`config.mk`:
```
export PLATFORM = asap7
export DESIGN_NAME = weighted_disp_filter
export DESIGN_NICKNAME = d
export VERILOG_FILES = /design/src/rtl/disp_filter_pkg.sv /design/src/rtl/serial_divider.sv /design/src/rtl/weighted_disp_filter.sv
export SDC_FILE = /design/constraint.sdc
export NUM_CORES = 1
export LEC_CHECK = 0
export BUFFER_PORTS_ARGS = -buffer_cell BUFx2_ASAP7_75t_R
export CAP_MARGIN = 20
export CORE_UTILIZATION = 40
export CORNER = WC
export DETAILED_ROUTE_END_ITERATION = 10
export PLACE_DENSITY = 0.55
export RECOVER_POWER = 50
export SYNTH_ARGS = -nofsm -noshare
export SYNTH_HDL_FRONTEND = slang
export SYNTH_HIERARCHICAL = 1
export SYNTH_MINIMUM_KEEP_SIZE = 0
export SYNTH_SLANG_ARGS = --single-unit
```
`constraint.sdc`:
```
# times in ps, capacitances in fF
create_clock -name clk -period 690 [get_ports clk]
set_input_delay 138 -clock clk [delete_from_list [all_inputs] [get_ports clk]]
set_output_delay 138 -clock clk [all_outputs]
set_load 1 [all_outputs]
```
`src/rtl/disp_filter_pkg.sv`:
```
// disp_filter_pkg
// Shared types and width helpers for the weighted disparity filter.
//   dc_sum_w(db, wl) : width of the sum(disp*conf) accumulator
//   c_sum_w(wl)      : width of the sum(conf) accumulator
//   wdf_state_t      : divider-control FSM states
package disp_filter_pkg;

    function automatic int dc_sum_w(input int db, input int wl);
        return 8 + db + $clog2(wl);
    endfunction

    function automatic int c_sum_w(input int wl);
        return 8 + $clog2(wl);
    endfunction

    typedef enum logic [1:0] {IDLE, DIV, DONE} wdf_state_t;

endpackage

```
`src/rtl/serial_divider.sv`:
```
// serial_divider
// Bit-serial restoring divider, one quotient bit per cycle, MSB first.
// Fixed latency of quotient_w cycles after start.
// Ports:
//   clk, reset      : clock, asynchronous active-high reset
//   start           : load dividend/divisor (ignored while busy)
//   dividend        : dividend_w-bit numerator
//   divisor         : divisor_w-bit denominator
//   busy            : division in progress
//   done            : high in the cycle whose edge produces the last bit;
//                     quotient is final after that edge
//   quotient        : quotient_w-bit result (truncated)
// The caller guarantees dividend < divisor * 2**quotient_w, so only
// quotient_w restoring steps are needed.
module serial_divider #(
    parameter int dividend_w = 16,
    parameter int divisor_w  = 11,
    parameter int quotient_w = 5
) (
    input  logic                  clk,
    input  logic                  reset,
    input  logic                  start,
    input  logic [dividend_w-1:0] dividend,
    input  logic [divisor_w-1:0]  divisor,
    output logic                  busy,
    output logic                  done,
    output logic [quotient_w-1:0] quotient
);

    localparam int W  = (dividend_w > divisor_w + quotient_w) ? dividend_w
                                                              : divisor_w + quotient_w;
    localparam int CW = $clog2(quotient_w + 1);

    logic [W-1:0]  rem;
    logic [W-1:0]  dsh;    // divisor aligned to the current quotient bit
    logic [CW-1:0] cnt;
    logic          q_bit;

    assign q_bit = (rem >= dsh);
    assign done  = busy && (cnt == CW'(1));

    always_ff @(posedge clk or posedge reset) begin
        if (reset) begin
            rem      <= '0;
            dsh      <= '0;
            cnt      <= '0;
            busy     <= 1'b0;
            quotient <= '0;
        end else if (start && !busy) begin
            rem      <= W'(dividend);
            dsh      <= W'(divisor) << (quotient_w - 1);
            cnt      <= CW'(quotient_w);
            busy     <= 1'b1;
            quotient <= '0;
        end else if (busy) begin
            if (q_bit)
                rem <= rem - dsh;
            quotient <= quotient_w'({quotient, q_bit});
            dsh      <= dsh >> 1;
            cnt      <= cnt - CW'(1);
            if (cnt == CW'(1))
                busy <= 1'b0;
        end
    end

endmodule

```
`src/rtl/weighted_disp_filter.sv`:
```
// weighted_disp_filter
// Accumulates win_len valid samples along a row and emits one
// confidence-weighted disparity sum(disp*conf)/sum(conf) per window,
// plus the window mean confidence sum(conf)>>log2(win_len).
// Ports:
//   clk, reset    : clock, asynchronous active-high reset
//   disp_conf_in  : disp*conf product from upstream
//   conf_in       : per-sample confidence
//   in_valid      : sample strobe
//   line_start    : first sample of a row; restarts the window
//   disp_out      : weighted disparity (held until next result)
//   conf_out      : mean confidence (held until next result)
//   out_valid     : one-cycle pulse per completed window
//   overflow      : sticky; window completed while divider was busy
// Optional: `define WEIGHTED_DISP_HOLD_EN makes a zero-confidence window
// repeat the last valid disparity instead of reporting 0.
module weighted_disp_filter
    import disp_filter_pkg::*;
#(
    parameter int disp_bits = 5,
    parameter int win_len   = 8
) (
    input  logic                   clk,
    input  logic                   reset,
    input  logic [8+disp_bits-1:0] disp_conf_in,
    input  logic [7:0]             conf_in,
    input  logic                   in_valid,
    input  logic                   line_start,
    output logic [disp_bits-1:0]   disp_out,
    output logic [7:0]             conf_out,
    output logic                   out_valid,
    output logic                   overflow
);

    localparam int DCW = dc_sum_w(disp_bits, win_len);
    localparam int CSW = c_sum_w(win_len);
    localparam int LW  = $clog2(win_len);

    if ((win_len < disp_bits + 2) || ((win_len & (win_len - 1)) != 0)) begin : g_param_check
        $error("weighted_disp_filter: win_len must be a power of two >= disp_bits+2");
    end

    logic [DCW-1:0]       sum_dc;
    logic [CSW-1:0]       sum_c;
    logic [LW-1:0]        cnt;
    logic [DCW-1:0]       final_dc;
    logic [CSW-1:0]       final_c;
    logic                 complete;
    logic                 start_div;
    logic [7:0]           conf_mean;
    logic                 c_zero;
    logic                 div_busy;
    logic                 div_done;
    logic [disp_bits-1:0] div_q;
    wdf_state_t           state, next_state;

    // Sums including the current sample, used on the completing edge.
    assign final_dc  = sum_dc + DCW'(disp_conf_in);
    assign final_c   = sum_c + CSW'(conf_in);
    assign complete  = in_valid && !line_start && (cnt == LW'(win_len - 1));
    assign start_div = complete && (state == IDLE);

    always_ff @(posedge clk or posedge reset) begin
        if (reset) begin
            sum_dc <= '0;
            sum_c  <= '0;
            cnt    <= '0;
        end else if (in_valid) begin
            if (line_start) begin
                sum_dc <= DCW'(disp_conf_in);
                sum_c  <= CSW'(conf_in);
                cnt    <= LW'(1);
            end else if (complete) begin
                sum_dc <= '0;
                sum_c  <= '0;
                cnt    <= '0;
            end else begin
                sum_dc <= final_dc;
                sum_c  <= final_c;
                cnt    <= cnt + LW'(1);
            end
        end else if (line_start) begin
            sum_dc <= '0;
            sum_c  <= '0;
            cnt    <= '0;
        end
    end

    // The divider runs even for a zero divisor so the latency stays fixed;
    // its result is simply ignored in that case.
    serial_divider #(
        .dividend_w (DCW),
        .divisor_w  (CSW),
        .quotient_w (disp_bits)
    ) u_div (
        .clk      (clk),
        .reset    (reset),
        .start    (start_div),
        .dividend (final_dc),
        .divisor  (final_c),
        .busy     (div_busy),
        .done     (div_done),
        .quotient (div_q)
    );

    always_ff @(posedge clk or posedge reset) begin
        if (reset)
            state <= IDLE;
        else
            state <= next_state;
    end

    always_comb begin
        next_state = state;
        case (state)
            IDLE:    if (start_div) next_state = DIV;
            DIV:     if (div_done)  next_state = DONE;
            DONE:    next_state = IDLE;
            default: next_state = IDLE;
        endcase
    end

    always_ff @(posedge clk or posedge reset) begin
        if (reset) begin
            conf_mean <= '0;
            c_zero    <= 1'b0;
            disp_out  <= '0;
            conf_out  <= '0;
            out_valid <= 1'b0;
            overflow  <= 1'b0;
        end else begin
            out_valid <= (state == DONE);
            if (complete && state != IDLE)
                overflow <= 1'b1;
            if (start_div) begin
                conf_mean <= final_c[CSW-1:LW];
                c_zero    <= (final_c == '0);
            end
            if (state == DONE) begin
                conf_out <= c_zero ? 8'd0 : conf_mean;
`ifdef WEIGHTED_DISP_HOLD_EN
                if (!c_zero)
                    disp_out <= div_q;
`else
                disp_out <= c_zero ? '0 : div_q;
`endif
            end
        end
    end

endmodule
```
After elaboration in Yosys (flattened, before gate mapping) --
Index checks and enable logic that the tools add are counted.
Storage, ports and cells: flip-flop bits (word level) 97, input port bits 25, output and inout bits 15, logic and storage cells 72
Operators by class: add/sub/neg operators 5, magnitude comparators 1, equal/unequal tests 6, multiplexer cells 29, reduce and logical (&&, ||, !) cells 16
Operator list (number):
- 2-to-1 mux 16 bit | 9
- 2-to-1 mux 11 bit | 4
- 2-to-1 mux 3 bit | 6
- adder 16 x 13 -> 16 bit | 1
- greater-or-equal comparator 16 bit | 1
- subtractor 16 bit | 1
- 2-to-1 mux 5 bit | 3
- adder 11 x 8 -> 11 bit | 1
- logical NOT 11 bit | 1
- 2-to-1 mux 8 bit | 1
- nonzero test 2 bit | 4
- logical AND 1 bit | 6
- 2-to-1 mux 2 bit | 2
- case mux 2 bit (2 select lines) | 1
- AND reduction 2 bit | 2
- adder 3 x 1 -> 3 bit (second input constant) | 1
- equality test 3 x 1 -> 1 bit (second input constant) | 1
- equality test 3 bit (second input constant) | 1
- 2-to-1 mux 1 bit | 3
- subtractor 3 x 1 -> 3 bit (second input constant) | 1
- equality test 2 x 1 -> 1 bit (second input constant) | 1
- equality test 2 bit (second input constant) | 1
- logical NOT 1 bit | 2
- logical NOT 2 bit | 1
- 2 further kinds | 2

Longest topological paths before layout --
depth in word-level cells 7, gate-level depth with buffers 13, gate-level depth less buffers 13

By module --
The synthesis kept the hierarchy.
By module, submodules not included:
- weighted_disp_filter | times used 1, cells an instance 387, area an instance 55.419 µm², seq. area each 21.228 µm²
- serial_divider | times used 1, cells an instance 330, area an instance 44.688 µm², seq. area each 15.163 µm²

Least setup slack after synthesis --
No wires, ideal clock.
path type input-to-reg, start input conf_in[0], end register c_zero, setup time 40.4 ps, arrival time 595.8 ps, required time 649.6 ps, slack 53.7 ps, stages 10, buffers on the path 0, cells stage by stage AND2x2 FAx1 INVx1 FAx1 XNOR2x2 XNOR2x2 OR5x1 OR3x1 OR5x1 OAI22x1
On the way: cells in the longest elaborated chain, start to end 2
RTL lines:
- from (decl) | RTL line weighted_disp_filter.sv:26 | input logic [7:0] conf_in,
- adder 11 x 8 -> 11 bit | RTL line weighted_disp_filter.sv:59 | assign final_c = sum_c + CSW'(conf_in);
- named net final_c[3] | RTL line weighted_disp_filter.sv:47 | logic [CSW-1:0] final_c;
- logical NOT 11 bit | RTL line weighted_disp_filter.sv:137 | c_zero <= (final_c == '0);
- to (signal assigned) | RTL line weighted_disp_filter.sv:137
- to (decl) | RTL line weighted_disp_filter.sv:51 | logic c_zero;
The timed path passes the listed nets, and every way through them passes these cells. A chain may end at the register's enable or synchronous reset.

Worst setup path after layout --
start register sum_c[0], end register c_zero
On the way: cells in the longest elaborated chain, start to end 2
RTL lines:
- from (decl) | RTL line weighted_disp_filter.sv:44 | logic [CSW-1:0] sum_c;
- from (signal assigned) | RTL line weighted_disp_filter.sv:71 | sum_c <= CSW'(conf_in);
- from (signal assigned) | RTL line weighted_disp_filter.sv:79 | sum_c <= final_c;
- adder 11 x 8 -> 11 bit | RTL line weighted_disp_filter.sv:59
- named net final_c[3] | RTL line weighted_disp_filter.sv:47
- logical NOT 11 bit | RTL line weighted_disp_filter.sv:137
The timed path passes the listed nets, and every way through them passes these cells.

==> flow_metrics.tcl <==
set metrics [dict create \
    fmax_mhz 1575 \
    wirelength_microns 2065 \
    die-area_sq_um 317.5 \
    pre_cts_ws_ps 15.75 \
    synth_area_per_cell_sq_um 0.1396 \
    ys_types 46 \
    cts_tree "done" \
    async_reset_ff_share_pct 100.0 \
    cts_post_setup_buffers_inserted 0 \
    cp-start-kind "flop" \
    setup-tns-final_ps 0 \
    synth_commonest_cells "DFFASRHQNx1, INVx1, NAND2x1" \
    pwr-share-clk_pct 12.0 \
    vias_per_cell 7.314 \
    h-tree-depth 3 \
    row_count 58 \
    n_antenna_cell 0 \
    seqPwrFrac_pct 28.7 \
    grt_usage_pct 8.020 \
    portBuffers 39 \
    critPathKind "reg -> reg" \
    clock-sinks 96 \
    start_util_pct 40.54 \
    dr.first_iter.drc_count 184 \
    drcViolationCount 0 \
    p_comb_share_pct 59.3 \
    post_cts_resized 0 \
    ys_ff_latch 96 \
    cap_violations 0 \
    layoutNonFillerInstCount 961 \
    cts_buffers 9 \
    die_w_microns 17.82 \
    synth_top_area_share_pct 36.35 \
    arrival_ps 700 \
    power_mw 0.6636 \
    critical-path-slowest-cell "DFFASRHQNx1" \
    p_leak_nw 1048 \
    slew_headroom_pct -30.11 \
    syn2layout_area_growth_pct 10.79 \
    period_share_pct 92.04 \
    root_buffer "BUFx4" \
    globalplace.congestion 0.5519 \
    rsz0062_at_grt "no" \
    finalInstanceArea_sq_um 110.9 \
    dp_cells 945 \
    cts_hold_buf 0 \
    dp_hpwl_microns 1552 \
    coreArea_sq_um 246.9 \
    insertion_delay_ps 101 \
    worst_path_largest_cell_delay_ps 106 \
    ys.flop_type "DFFASRHQNx1" \
    seq_area_frac_synth_pct 36.35 \
    drt.antenna.violating_nets 0 \
    ios 40 \
    gr-total-overflow 0 \
    fin_ws_ps 54.90 \
    finClkSkew_ps 9.484 \
    crit_path_end_kind "flop" \
    tightest_slew_ps 416.4 \
    dr_total_vias 7029 \
    reg2reg_depth 11 \
    cts.clk_slew.worst_paths_ps 48 \
    internal-power_mw 0.3967 \
    fin_nets 869 \
    grt_pass1_wl_microns 3334 \
    hold_path_class "in -> reg" \
    syn_area_sq_um 100.1 \
    firstDrtPassIters 4 \
    drv_slew 31 \
    synth.most_common_cell "DFFASRHQNx1" \
    status "finished, violations left" \
    worstHoldPathCells 2 \
    crit_fanout 3 \
    dpl_cell_area_sq_um 108.8 \
    die_h_microns 17.82 \
    synth_top_area_cell "DFFASRHQNx1" \
    violations "slew limit" \
    switching_power_mw 0.2659 \
    cts.path.max_buffers 2 \
    peakVddDrop_mv 1.901 \
    crit_path_cell_trace "INVx1, AND2x2, FAx1, INVx1, FAx1, XNOR2x2, XNOR2x2, OR5x1, OR3x1, OR5x1, OAI22x1" \
    crit_required_ps 755 \
    grt_max_degree 39 \
    layout_min_cycle_time_ps 635.1 \
    ys_top_cells_by_area "DFFASRHQNx1, XNOR2x2, NAND2x1" \
    drive_gt1_share_pct 34.44 \
    wire_per_inst_microns 2.149 \
    power.density_mw_per_mm2 5983 \
    yosysWarnings 33 \
    switching_share_pct 40.06 \
    hold_violations 0 \
    grt_pass1_vias 6608 \
    synth_cells 717 \
    setup_viol 0 \
]
## worst max-delay path: cells and delay by family, from the launching register on
family,cells,cell delay (ps)
AND/OR/NAND/NOR,4,228
XOR/XNOR,2,108
flip-flops,1,106
adder cells (fa/ha/maj),2,79
buffers and inverters,2,56
AO/OA/AOI/OAI,1,25
## metrics by stage
step / utilization, % / hold slack, ps
final: 44.92 / 74.70
after global routing: 44.92 / 66.83
after CTS: 44.96 / 68.82
after detailed placement: 44.05 / 83.54
after global placement: 44.05 / 81.86
after floorplan: - / 79.07
## routing by layer
metal,vias up,routed length [microns],track usage [%]
M1,2638,-,-
M2,4085,855,19.32
M3,269,1041,16.46
M4,37,134,1.564
M5,0,34,1.731
M6,0,0,0
M7,-,0,0
## state kept, by name, indices dropped and copies added, names as in the netlist
register,cells
state,2
u_div/dsh,15
disp_out,5
cnt,3
u_div/busy,1
u_div/cnt,3
conf_out,8
c_zero,1
sum_dc,16
out_valid,1
u_div/rem,16
u_div/quotient,5
sum_c,11
conf_mean,8
overflow,1
## cell families (layout without fill, tap and decap cells)
logic type,Yosys count,in the layout,synth area share (%)
AND/OR/NAND/NOR,195,195,17.43
adder cells (fa/ha/maj),15,15,2.258
AO/OA/AOI/OAI,219,219,26.94
buffers and inverters,128,162,6.991
flip-flops,96,96,36.35
XOR/XNOR,62,62,9.933
other,2,96,0.08739
## layout make-up
type                       count  area (sq um)
fill                        1283         136.0
multi-input combinational    491         56.63
tie                           96         4.199
clock buffer                  10         1.123
tap                          116         3.383
inverter                      94         4.243
clock inverter                 6         1.108
timing repair buffer          52         3.835
sequential                    96         36.39
## power groups by stage
| stage | logic [mW] | clock network [mW] | registers [mW] |
|---|---|---|---|
| after floorplan | 0.365 | 0 | 0.185 |
| after global placement | 0.390 | 0 | 0.194 |
| after global routing | 0.413 | 0.0854 | 0.194 |
| after detailed placement | 0.392 | 0 | 0.194 |
| final | 0.394 | 0.0798 | 0.190 |
| after CTS | 0.395 | 0.0813 | 0.191 |
## path summary, 6_finish.rpt
| check | from | slack (ps) | to |
|---|---|---|---|
| min reg2reg | conf_out[3] | 81 | conf_out[3] |
| max reg2reg | sum_c[0] | 55 | c_zero |
| min in group asynchronous | reset | 117 | u_div/quotient[4] |
| max in group asynchronous | reset | 304 | sum_dc[12] |
| max | sum_c[0] | 55 | c_zero |
| min | disp_conf_in[0] | 75 | sum_dc[0] |
## cell usage in the layout (no fill, tap or decap), types with 21 or more instances in the layout
| cell type | instances |
|---|---|
| AND3x1 | 34 |
| INVx1 | 89 |
| OR2x2 | 22 |
| BUFx2 | 51 |
| DFFASRHQNx1 | 96 |
| TIEHIx1 | 96 |
| AND2x2 | 38 |
| OR3x1 | 21 |
| OA211x2 | 28 |
| OA21x2 | 23 |
| NAND2x1 | 50 |
| AOI21x1 | 22 |
| XNOR2x2 | 44 |
| AO21x1 | 48 |
Power figures use the tool's default switching activity.
